[src/rtl/im_loader.sv]
// ---------------------------------------------------------------------------
// im_loader
//   Receives a program image byte-by-byte from a UART receiver and writes it
//   into instruction memory one 32-bit word at a time.
//
//   Stream: N (16-bit LE), N words (4 bytes each, LE), 1 checksum byte that
//   equals the XOR of every preceding byte of the stream.
//
// Ports
//   clk       system clock, rising edge
//   rst       asynchronous active-high reset
//   start     one-cycle load request (honoured only when not busy)
//   rx_data   received byte, qualified by rx_valid
//   rx_valid  one-cycle strobe per received byte
//   we        one-cycle instruction-memory write enable
//   waddr     byte address of the word being written (multiple of 4)
//   wdata     assembled 32-bit word
//   busy      high while a load is in progress
//   done      level, high after a successful load
//   err       level, high after a failed load
//   err_code  01 bad length, 10 checksum mismatch, 11 timeout, 00 otherwise
// ---------------------------------------------------------------------------
module im_loader #(
  parameter int ADDR_W         = 16,
  parameter int MAX_WORDS      = 64,
  parameter int TIMEOUT_CYCLES = 100000
) (
  input  logic              clk,
  input  logic              rst,
  input  logic              start,
  input  logic [7:0]        rx_data,
  input  logic              rx_valid,
  output logic              we,
  output logic [ADDR_W-1:0] waddr,
  output logic [31:0]       wdata,
  output logic              busy,
  output logic              done,
  output logic              err,
  output logic [1:0]        err_code
);

  localparam int GAP_W = $clog2(TIMEOUT_CYCLES + 1);
  // Gap value at which the next idle cycle makes the count hit the limit.
  localparam logic [GAP_W-1:0] GAP_LAST = GAP_W'(TIMEOUT_CYCLES - 1);
  localparam logic [15:0]      MAX_N    = 16'(MAX_WORDS);

  typedef enum logic [2:0] {
    IDLE, LEN_LO, LEN_HI, DATA, CHECK, DONE, ERR
  } state_t;

  state_t            state, state_n;
  logic [15:0]       len, len_n;
  logic [15:0]       word_idx, word_idx_n;
  logic [1:0]        byte_idx, byte_idx_n;
  logic [23:0]       part, part_n;
  logic [7:0]        csum, csum_n;
  logic [GAP_W-1:0]  gap, gap_n;
  logic              we_n;
  logic [ADDR_W-1:0] waddr_n;
  logic [31:0]       wdata_n;
  logic [1:0]        code_n;
  logic [15:0]       n_rx;

  // Full length as it will be once the high byte in rx_data is taken.
  assign n_rx = {rx_data, len[7:0]};

  assign busy = (state == LEN_LO) || (state == LEN_HI) ||
                (state == DATA)   || (state == CHECK);
  assign done = (state == DONE);
  assign err  = (state == ERR);

  always_comb begin
    state_n    = state;
    len_n      = len;
    word_idx_n = word_idx;
    byte_idx_n = byte_idx;
    part_n     = part;
    csum_n     = csum;
    gap_n      = gap;
    we_n       = 1'b0;
    waddr_n    = waddr;
    wdata_n    = wdata;
    code_n     = err_code;

    case (state)
      IDLE, DONE, ERR: begin
        if (start) begin
          state_n    = LEN_LO;
          len_n      = '0;
          word_idx_n = '0;
          byte_idx_n = '0;
          csum_n     = '0;
          gap_n      = '0;
          code_n     = 2'b00;
        end
      end
      default: begin
        // rx_valid wins over an expiring gap counter in the same cycle.
        if (rx_valid) begin
          gap_n = '0;
          case (state)
            LEN_LO: begin
              len_n   = {8'h00, rx_data};
              csum_n  = csum ^ rx_data;
              state_n = LEN_HI;
            end
            LEN_HI: begin
              len_n  = n_rx;
              csum_n = csum ^ rx_data;
              if (n_rx == 16'd0 || n_rx > MAX_N) begin
                state_n = ERR;
                code_n  = 2'b01;
              end else begin
                state_n = DATA;
              end
            end
            DATA: begin
              csum_n     = csum ^ rx_data;
              byte_idx_n = byte_idx + 2'd1;
              case (byte_idx)
                2'd0: part_n[7:0]   = rx_data;
                2'd1: part_n[15:8]  = rx_data;
                2'd2: part_n[23:16] = rx_data;
                default: begin
                  we_n       = 1'b1;
                  wdata_n    = {rx_data, part};
                  waddr_n    = ADDR_W'({word_idx, 2'b00});
                  word_idx_n = word_idx + 16'd1;
                  if (word_idx == len - 16'd1) state_n = CHECK;
                end
              endcase
            end
            default: begin
              if (rx_data == csum) begin
                state_n = DONE;
              end else begin
                state_n = ERR;
                code_n  = 2'b10;
              end
            end
          endcase
        end else if (gap == GAP_LAST) begin
          state_n = ERR;
          code_n  = 2'b11;
        end else begin
          gap_n = gap + 1'b1;
        end
      end
    endcase
  end

  // Register stage: all state, counters and write-port outputs.
  always_ff @(posedge clk or posedge rst) begin
    if (rst) begin
      state    <= IDLE;
      len      <= '0;
      word_idx <= '0;
      byte_idx <= '0;
      part     <= '0;
      csum     <= '0;
      gap      <= '0;
      we       <= 1'b0;
      waddr    <= '0;
      wdata    <= '0;
      err_code <= 2'b00;
    end else begin
      state    <= state_n;
      len      <= len_n;
      word_idx <= word_idx_n;
      byte_idx <= byte_idx_n;
      part     <= part_n;
      csum     <= csum_n;
      gap      <= gap_n;
      we       <= we_n;
      waddr    <= waddr_n;
      wdata    <= wdata_n;
      err_code <= code_n;
    end
  end

endmodule

[config.mk]
export PLATFORM = ihp-sg13g2
export DESIGN_NAME = im_loader
export DESIGN_NICKNAME = d
export VERILOG_FILES = /design/src/rtl/im_loader.sv
export SDC_FILE = /design/constraint.sdc
export NUM_CORES = 1
export LEC_CHECK = 0
export ABC_CLOCK_PERIOD_IN_PS = 3300
export BUFFER_PORTS_ARGS = -buffer_cell sg13g2_buf_4
export CAP_MARGIN = 0
export CORE_MARGIN = 20
export CORE_UTILIZATION = 54
export CTS_CLUSTER_SIZE = 4
export DETAILED_ROUTE_END_ITERATION = 10
export PLACE_DENSITY = 0.81
export SYNTH_ARGS = -nofsm -noshare
export SYNTH_HDL_FRONTEND = slang
export SYNTH_SLANG_ARGS = --single-unit
[constraint.sdc]
create_clock -name clk -period 3.3 [get_ports clk]
set_input_delay 0.33 -clock clk [delete_from_list [all_inputs] [get_ports clk]]
set_output_delay 0.33 -clock clk [all_outputs]
set_load 0.05 [all_outputs]
* Word-level counts from Yosys, hierarchy flattened
Cells that the tools add are included.
** Word-level totals
- Bits in registers :: 135
- Logic and storage cells :: 110
- Input bits :: 12
- Bits in writable memories :: 0
- Memories kept :: 0
- ROM bits :: 0
- Latch bits :: 0
- Output and inout bits :: 54
** Operators by class
- Multiplexer cells :: 39
- Bitwise logic cells :: 3
- Shifts and indexed selects :: 0
- Multipliers :: 0
- $add $sub $neg :: 4
- Div/mod/pow operators :: 0
- $lt $le $gt $ge :: 1
- Eq/ne operators :: 20
- Reduce and logical (&&, ||, !) cells :: 29
** Operator list (count)
- $mux 16 :: 7
- $mux 17 :: 4
- $mux 8 :: 4
- $pmux 16 s2 :: 1
- $reduce_and 4->1 :: 7
- $mux 3 :: 7
- $mux 2 :: 10
- $add 17x1->17 const B :: 1
- $eq 17x17->1 const B :: 1
- $add 16x1->16 const B :: 1
- $eq 16x16->1 :: 1
- $gt 16x7->1 const B :: 1
- $logic_not 16->1 :: 1
- $sub 16x1->16 const B :: 1
- $eq 3x3->1 const B :: 3
- $pmux 3 s3 :: 1
- $reduce_and 3->1 :: 3
- $reduce_or 3->1 :: 3
- $eq 8x8->1 :: 1
- $ne 4x2->1 const B :: 2
- $ne 4x3->1 const B :: 2
- $reduce_bool 2->1 :: 4
- $xor 8x8->8 :: 1
- $eq 3x2->1 const B :: 2
- other kinds (17) :: 27

* Longest topological paths before layout
Gate-level depths: netlist (run 1).
- Word-level depth :: 7
- Depth in mapped cells :: 14
- Gate-level depth less buffers :: 8

* Worst setup path after synthesis (run 1)
OpenSTA, ideal clock, no wires.
- Path type :: input -> register
- Start point :: in rx_valid
- End point :: reg word_idx[15]
- Data arrival time :: 1569 ps
- Library setup time :: 122 ps
- Buffers on the path :: 4
- Stages :: 11
- Setup slack :: 1609 ps
- Required time :: 3178 ps
- Cell sequence :: buf_1 > nand4_1 > buf_2 > or2_1 > buf_2 > a21oi_1 > and4_1 > buf_2 > nand4_1 > xor2_1 > nor2_1
** Between the ends
- Longest elaborated chain between the ends :: 2
** RTL lines
- from (decl) :: RTL line 32 : input logic rx_valid,
- $reduce_bool 2->1 (no source line)
- $reduce_and 4->1 (no source line)
- to (signal assigned) :: RTL line 169 : word_idx <= word_idx_n;
- to (decl) :: RTL line 53 : logic [15:0] word_idx, word_idx_n;
Every way passes these cells.
A chain may end at the register's enable or synchronous reset.

* Final worst setup path (run 1)
- Start point :: reg state[2]
- End point :: reg wdata[3]
** Between the ends
- Longest elaborated chain between the ends :: 4
- Elaborated cells between the ends (all ways) :: 7
- Those cells by class :: eq/ne: 3; bitwise: 1; reduce/logical: 3
** RTL lines
- from (decl) :: RTL line 51 : state_t state, state_n;
- from (signal assigned) :: RTL line 167 : state <= state_n;
- $eq 3x3->1 / $logic_not 3->1 (equally long branches) :: RTL line 85 : case (state)
- $reduce_or 3->1 :: RTL line 85
- $not 1->1 (no source line)
- $reduce_and 4->1 (no source line) *
- to (signal assigned) :: RTL line 176 : wdata <= wdata_n;
- to (decl) :: RTL line 35 : output logic [31:0] wdata,
Every way passes the cells marked *; elsewhere a longest branch is shown, timed or not.

==> reports/metrics.csv, run 1 <==
metric;value;unit
Final Hold Viols;0;
Core Util, Final;67.2;%
first-pass GRT wire length;33500;um
syn avg cell area;19.0;sq um
failing checks;fanout limit;
clk slew on worst S/H paths;0.03;ns
Total GRT Usage;8.06;%
post-route minimum period;2.13;ns
CTS Root Buffer Type;buf_8;
Vias/cell;6.39;
CP arrival;2.37;ns
Slew headroom;67.1;%
Die H;189;um
share of cells above drive strength 1;16.0;%
Sink Count;135;
Static Leak;557;nW
final max-slew violation count;0;
Reg2Reg Launch Point;state[2]$_DFFE_PP0P_;
critical path class;reg2reg;
Layout area overhead;19.6;%
crit path launch;state[2]$_DFFE_PP0P_;
initial antenna violation count;0;
unrepaired setup endpoints after global routing;no;
antenna viol nets, final;0;
Hold/Removal Path Class;in2reg;
Power Dens Cells;425;nW/um^2
nets;750;
Core Region;21300;sq um
DR WL/cell;28.7;um
Worst Setup Start Kind;flip-flop;
clk_skew;0.00960;ns
DRC Markers;0;
Tcrit/Tclk final;64.5;%
setup TNS;0;ns
die width;189;um
clock latency reported for the late side of the worst-skew pair;0.37;ns
design area;14300;sq um
commonest non-fill, non-tap cell in the layout;dfrbpq_1;
pre-CTS setup slack;1.13;ns
cells after synthesis;630;
Least-Margin Pin Slew;0.825;ns
Post-DP HPWL;15400;um
max-fanout violation count;1;
Finished Layout Cells;743;
crit-path max FO;8;
pin count of the biggest net entering global routing;17;
register area share after synthesis;55.2;%
Worst Setup End Kind;flip-flop;
H-tree levels;5;
CTS buffer count;49;
worst setup margin;1.17;ns
ys flop type;dfrbpq_1;
final hold slack;0.171;ns
Placed Area;12800;sq um
Die Area;35700;sq um
Iter 0 DRT Violations;233;
Crit path required time;3.54;ns
Final setup viols;0;
cts hold-fix bufs;0;
max cap viols;0;
GPL Wtd Cong;0.513;
Syn. warnings;1;
vias in the first global route;4881;
drt total wl;21400;um
#FFs+latches synth;135;
I/O pin count;66;
Unique masters post-synth;33;
drt pass-1 iters;4;
synth top area cells;dfrbpq_1 55%, mux2_1 11%, xor2_1 3.8%, o21ai_1 3.6%, nand2_1 3.5%;
Taps Inserted;0;
CTS tree;built;
Rows;38;
Yosys top cell by area;dfrbpq_1;
total setup buffers inserted after CTS;0;
placed cells;687;
Achievable Freq;470;MHz
Starting Density;56.2;%
I/O Buffers;63;
Design Power;6.09;mW
vias post-DR;4749;
CTS resizes;0;
antenna cells;0;
most frequent cells in the layout;135 x dfrbpq_1, 74 x mux2_1, 63 x buf_4;
Post-Syn Area;12000;sq um
grt ovf;0;
Max clock buf depth;3;
hold path startpoint;rx_data[4];
outcome;finished with violations;
Synth top area share;55.2;%
Worst VDD drop;0.00741;V
-- worst paths after layout --
check                                        to  slack (ns)  cells past startpoint
max reg2reg                wdata[3]$_DFFE_PP0P_        1.17                      8
min                          len[4]$_DFFE_PP0P_        0.17                      3
max in group asynchronous  waddr[2]$_DFFE_PP0P_        2.01                      6
min in group asynchronous    gap[2]$_DFFE_PP0P_        0.27                      2
min reg2reg                 len[15]$_DFFE_PP0P_        0.29                      2
max                        wdata[3]$_DFFE_PP0P_        1.17                      8
-- synthesized netlist by cell type (6+ instances only) --
cell	instances
nand4_1	12
xnor2_1	21
buf_2	9
nand2_1	58
nor2b_1	9
dfrbpq_1	135
a22oi_1	6
o21ai_1	47
nor4_1	8
a21oi_1	8
inv_1	16
nand3_1	12
xor2_1	31
nand2b_1	14
mux2_1	74
buf_1	42
and2_1	16
nor3_1	11
a21o_1	7
nor2_1	55
-- critical path, stage by stage, from the launching register on --
cell and delay, ns:
dfrbpq_1 0.22, inv_1 0.15, nand4_1 0.30, or2_1 0.27
buf_1 0.19, inv_1 0.16, buf_1 0.24, buf_1 0.26
mux2_1 0.22
-- registers in the layout, indices dropped and copies added, names as in the netlist --
name / count
word_idx: 16
csum: 8
we: 1
err_code: 2
waddr: 14
part: 24
wdata: 32
byte_idx: 2
state: 3
len: 16
gap: 17
-- where the power goes --
part	switching, mW	internal, mW
Combinational	0.732	0.486
Sequential	0.167	2.67
Clock	0.592	1.44
-- layout make-up --
cell class                 count  area [sq um]
tie                            2          14.5
timing repair buffer         112          1270
sequential                   135          6610
multi-input combinational    422          4800
inverter                      16          87.1
fill                         921          6980
clock inverter                 7          38.1
clock buffer                  49          1500
-- layer usage --
layer	vias to the layer above	share of wire [%]	track usage (%)	routed length, um
Metal5	-	0	0	0
Metal4	0	3.3	0	712
Metal3	116	42	12.2	8910
Metal2	2179	55	21.1	11700
Metal1	2454	-	-	-
-- kinds of logic after synthesis --
kind of cell / synth area share [%]
flip-flops: 55.2
other: 0.0606
buffers and inverters: 4.64
multiplexers: 11.2
AO/OA/AOI/OAI: 6.18
AND/OR/NAND/NOR: 16.4
XOR/XNOR: 6.31
Power figures use the tool's default switching activity.
==> run 2: changes to the inputs <==
==> config.mk (replaced) <==
export PLATFORM = ihp-sg13g2
export DESIGN_NAME = im_loader
export DESIGN_NICKNAME = d
export VERILOG_FILES = /design/src/rtl/im_loader.sv
export SDC_FILE = /design/constraint.sdc
export NUM_CORES = 1
export LEC_CHECK = 0
export ABC_AREA = 1
export ABC_CLOCK_PERIOD_IN_PS = 1930
export BUFFER_PORTS_ARGS = -buffer_cell sg13g2_buf_4
export CAP_MARGIN = 0
export CORE_MARGIN = 20
export CORE_UTILIZATION = 53
export CTS_CLUSTER_SIZE = 4
export DETAILED_ROUTE_END_ITERATION = 10
export PLACE_DENSITY = 0.83
export SYNTH_ARGS = -nofsm -noshare
export SYNTH_HDL_FRONTEND = slang
export SYNTH_SLANG_ARGS = --single-unit
==> constraint.sdc (replaced) <==
create_clock -name clk -period 1.93 [get_ports clk]
set_input_delay 0.193 -clock clk [delete_from_list [all_inputs] [get_ports clk]]
set_output_delay 0.193 -clock clk [all_outputs]
set_load 0.05 [all_outputs]
==> reports/metrics.csv, run 2 <==
metric;value;unit;change
outcome;finished with violations;;
failing checks;fanout limit, setup timing;;
vias post-DR;5485;;+15%
Worst Setup End Kind;flip-flop;;
cells after synthesis;694;;+10%
Slew headroom;90.5;%;+23 points
DRC Markers;0;;unchanged
Power Dens Cells;728;nW/um^2;+71%
hold depth;3;;unchanged
cts hold-fix bufs;0;;unchanged
Rows;38;;unchanged
grt ovf;0;;unchanged
cell family with most CP delay;simple AND/OR/NAND/NOR gates;;
syn avg cell area;16.5;sq um;-13%
DR WL/cell;26.9;um;-6.5%
vias in the first global route;5372;;+10%
Least-Margin Pin Slew;0.239;ns;-0.586 ns
main combinational cell family by area after synthesis;simple AND/OR/NAND/NOR gates;;
final max-slew violation count;0;;unchanged
Sink Count;135;;unchanged
Max stage delay cell, worst path;dfrbpq_2;;
antenna viol nets, final;0;;unchanged
Hold/Removal Path Class;in2reg;;
Vias/cell;6.33;;-1.0%
Final setup viols;3;;+3
Largest Register;wdata;;
setup TNS;-0.0648;ns;-0.0648 ns
placed cells;792;;+15%
Die H;187;um;-1.0%
most frequent cells in the layout;132 x dfrbpq_1, 102 x nand2_1, 76 x buf_1;;
Layout area overhead;25.8;%;
clock latency reported for the late side of the worst-skew pair;0.37;ns;about the same
post-synthesis compound-gate area fraction;7.81;%;+1.6 points
Iter 0 DRT Violations;371;;+59%
Post-Syn Area;11400;sq um;-4.4%
Total GRT Usage;8.87;%;+0.81 points
max-fanout violation count;1;;unchanged
#FFs+latches synth;135;;unchanged
synth top area cells;dfrbpq_1 58%, nand2_1 6.8%, nor2_1 4.6%, nand3_1 4.4%, o21ai_1 4.0%;;
clk_skew;0.00863;ns;-0.000969 ns
GPL Wtd Cong;0.506;;-1.2%
Top cell by count, worst path;nand3_1;;
Max clock buf depth;3;;unchanged
I/O pin count;66;;unchanged
Core Region;21000;sq um;-1.3%
most frequent cell after synthesis;dfrbpq_1;;
pin count of the biggest net entering global routing;17;;unchanged
max cap viols;0;;unchanged
CTS buffer count;49;;unchanged
Post-DP HPWL;16300;um;+5.8%
register area share after synthesis;57.8;%;+2.5 points
Finished Layout Cells;867;;+17%
setup slack, reg-to-reg;-0.03;ns;-1.21 ns
H-tree levels;5;;unchanged
Core Util, Final;68.5;%;+1.2 points
Die Area;35000;sq um;-2.0%
Static Leak;538;nW;-3.4%
CTS Root Buffer Type;buf_8;;
worst reg-to-reg path cell count;18;;+10
Reg2Reg Launch Point;len[1]$_DFFE_PP0P_;;
Synth top area share;57.8;%;+2.5 points
die width;187;um;-1.0%
Syn. warnings;1;;unchanged
CP max stage delay;0.19;ns;-0.11 ns
Simple-Gate Fraction of Synth Area;23.3;%;+6.9 points
CP arrival;2.21;ns;-0.16 ns
registers with the most flip-flops;wdata x32, part x24, gap x17;;
FF-to-FF End;state[2]$_DFFE_PP0P_;;
Design Power;10.5;mW;+72%
post-synthesis mux area share;3.80;%;-7.4 points
pre-CTS setup slack;0.0144;ns;-1.11 ns
critical path class;reg2reg;;
Crit path required time;2.17;ns;-1.37 ns
crit path launch;len[1]$_DFFE_PP0P_;;
initial antenna violation count;0;;unchanged
nets;874;;+17%
worst path cell trace;nor2_2, nand4_1, nor2_2, nand3_1, nor2_2, nand3_1, buf_2, buf_1, nand2_1, nor2_1, nor3_2, nand3_1, nor2_1, nand3_1, buf_4, nand2_2, nand2_1, nand2_1;;
Starting Density;54.4;%;-1.8 points
Worst VDD drop;0.0109;V;+47%
hold path startpoint;rx_data[2];;
ys flop type;dfrbpq_1;;
Yosys top cell by area;dfrbpq_1;;
XOR/XNOR share of the synthesized area;2.16;%;-4.1 points
Unique masters post-synth;27;;-18%
Taps Inserted;0;;unchanged
first-pass GRT wire length;35600;um;+6.2%
antenna cells;0;;unchanged
Worst Setup Start Kind;flip-flop;;
post-route minimum period;1.96;ns;-0.164 ns
WP buf/inv;3;;-2
# fillers;888;;-3.6%
drt pass-1 iters;4;;unchanged
share of cells above drive strength 1;17.1;%;+1.1 points
Final Hold Viols;0;;unchanged
top cells by count, synth;135 x dfrbpq_1, 107 x nand2_1, 73 x nor2_1;;
I/O Buffers;63;;unchanged
clk slew on worst S/H paths;0.02;ns;about the same
commonest non-fill, non-tap cell in the layout;dfrbpq_1;;
Achievable Freq;509;MHz;+8.4%
max reg flops;32;;unchanged
drt total wl;23300;um;+9.1%
worst setup margin;-0.0329;ns;-1.21 ns
crit-path max FO;4;;-4
worst hold endpoint;len[10]$_DFFE_PP0P_;;
Tcrit/Tclk final;102;%;+37 points
CTS tree;built;;
## run 2: cell count changes after synthesis, sizes merged, moves of 9 or more
cell / previous run / this run
a21oi: 11 / 35
nand2b: 14 / 3
nor2: 57 / 78
inv: 16 / 71
nand2: 58 / 110
and2: 16 / 7
nand3: 12 / 56
nor3: 11 / 50
nor4: 10 / 1
mux2: 74 / 24
xor2: 31 / 4
buf: 56 / 27
## run 2: layout make-up
| cell class | count | area (sq um) | share of cell area [%] |
|---|---|---|---|
| clock inverter | 7 | 38.1 | 0.265 |
| timing repair buffer | 143 | 1510 | 10.5 |
| inverter | 71 | 394 | 2.73 |
| sequential | 135 | 6620 | 46.0 |
| clock buffer | 49 | 1500 | 10.4 |
| tie | 2 | 14.5 | 0.101 |
| multi-input combinational | 460 | 4320 | 30.0 |
## run 2: repair_timing
action,CTS,global route
resized for setup,0,23
cloned,0,0
pin swaps,1,15
setup endpoints to repair,1,11
setup buffers,1,18
## run 2: through the flow
step | instance area, sq um | hold slack [ns]
2_1_floorplan | 11500 | 0.268
3_3_place_gp | 12600 | 0.279
3_5_place_dp | 12600 | 0.285
4_1_cts | 14200 | 0.0142
5_1_grt | 14400 | 0.0115
6_report | 14400 | 0.0255
## run 2: per-layer routing
layer   GRT usage (%)  share of wire, %  wire length, um
Metal2           22.4                52            12000
Metal3           13.8                43            10100
Metal4          0.156               4.9             1150
Metal5              0             0.082               19
## run 2: how the worst max path moves through the flow
stage	end	depth (start not counted)
after global routing	state[2]$_DFFE_PP0P_	18
after floorplan	state[0]$_DFFE_PP0P_	14
after detailed placement	state[2]$_DFFE_PP0P_	14
after CTS	state[2]$_DFFE_PP0P_	15
final	state[2]$_DFFE_PP0P_	18
after global placement	gap[12]$_DFFE_PP0P_	12
## run 2: cell families (layout without fill, tap and decap cells)
kind of cell | after synthesis | count (layout)
AOI/OAI and AO/OA | 95 | 95
xor gates and xnor gates | 17 | 17
buffers and inverters | 98 | 270
DFF | 135 | 135
muxes | 24 | 24
other | 1 | 2
and+or+nand+nor | 324 | 324
## run 2: worst min-delay path, cell delays in order
cell,delay [ns]
buf_4,0.07
nand3_1,0.04
o21ai_1,0.04
## run 2: power by group
| part | switching, mW | internal (mW) |
|---|---|---|
| clock | 1.01 | 2.46 |
| sequential | 0.224 | 4.52 |
| combinational | 1.45 | 0.822 |
| total | 2.68 | 7.80 |
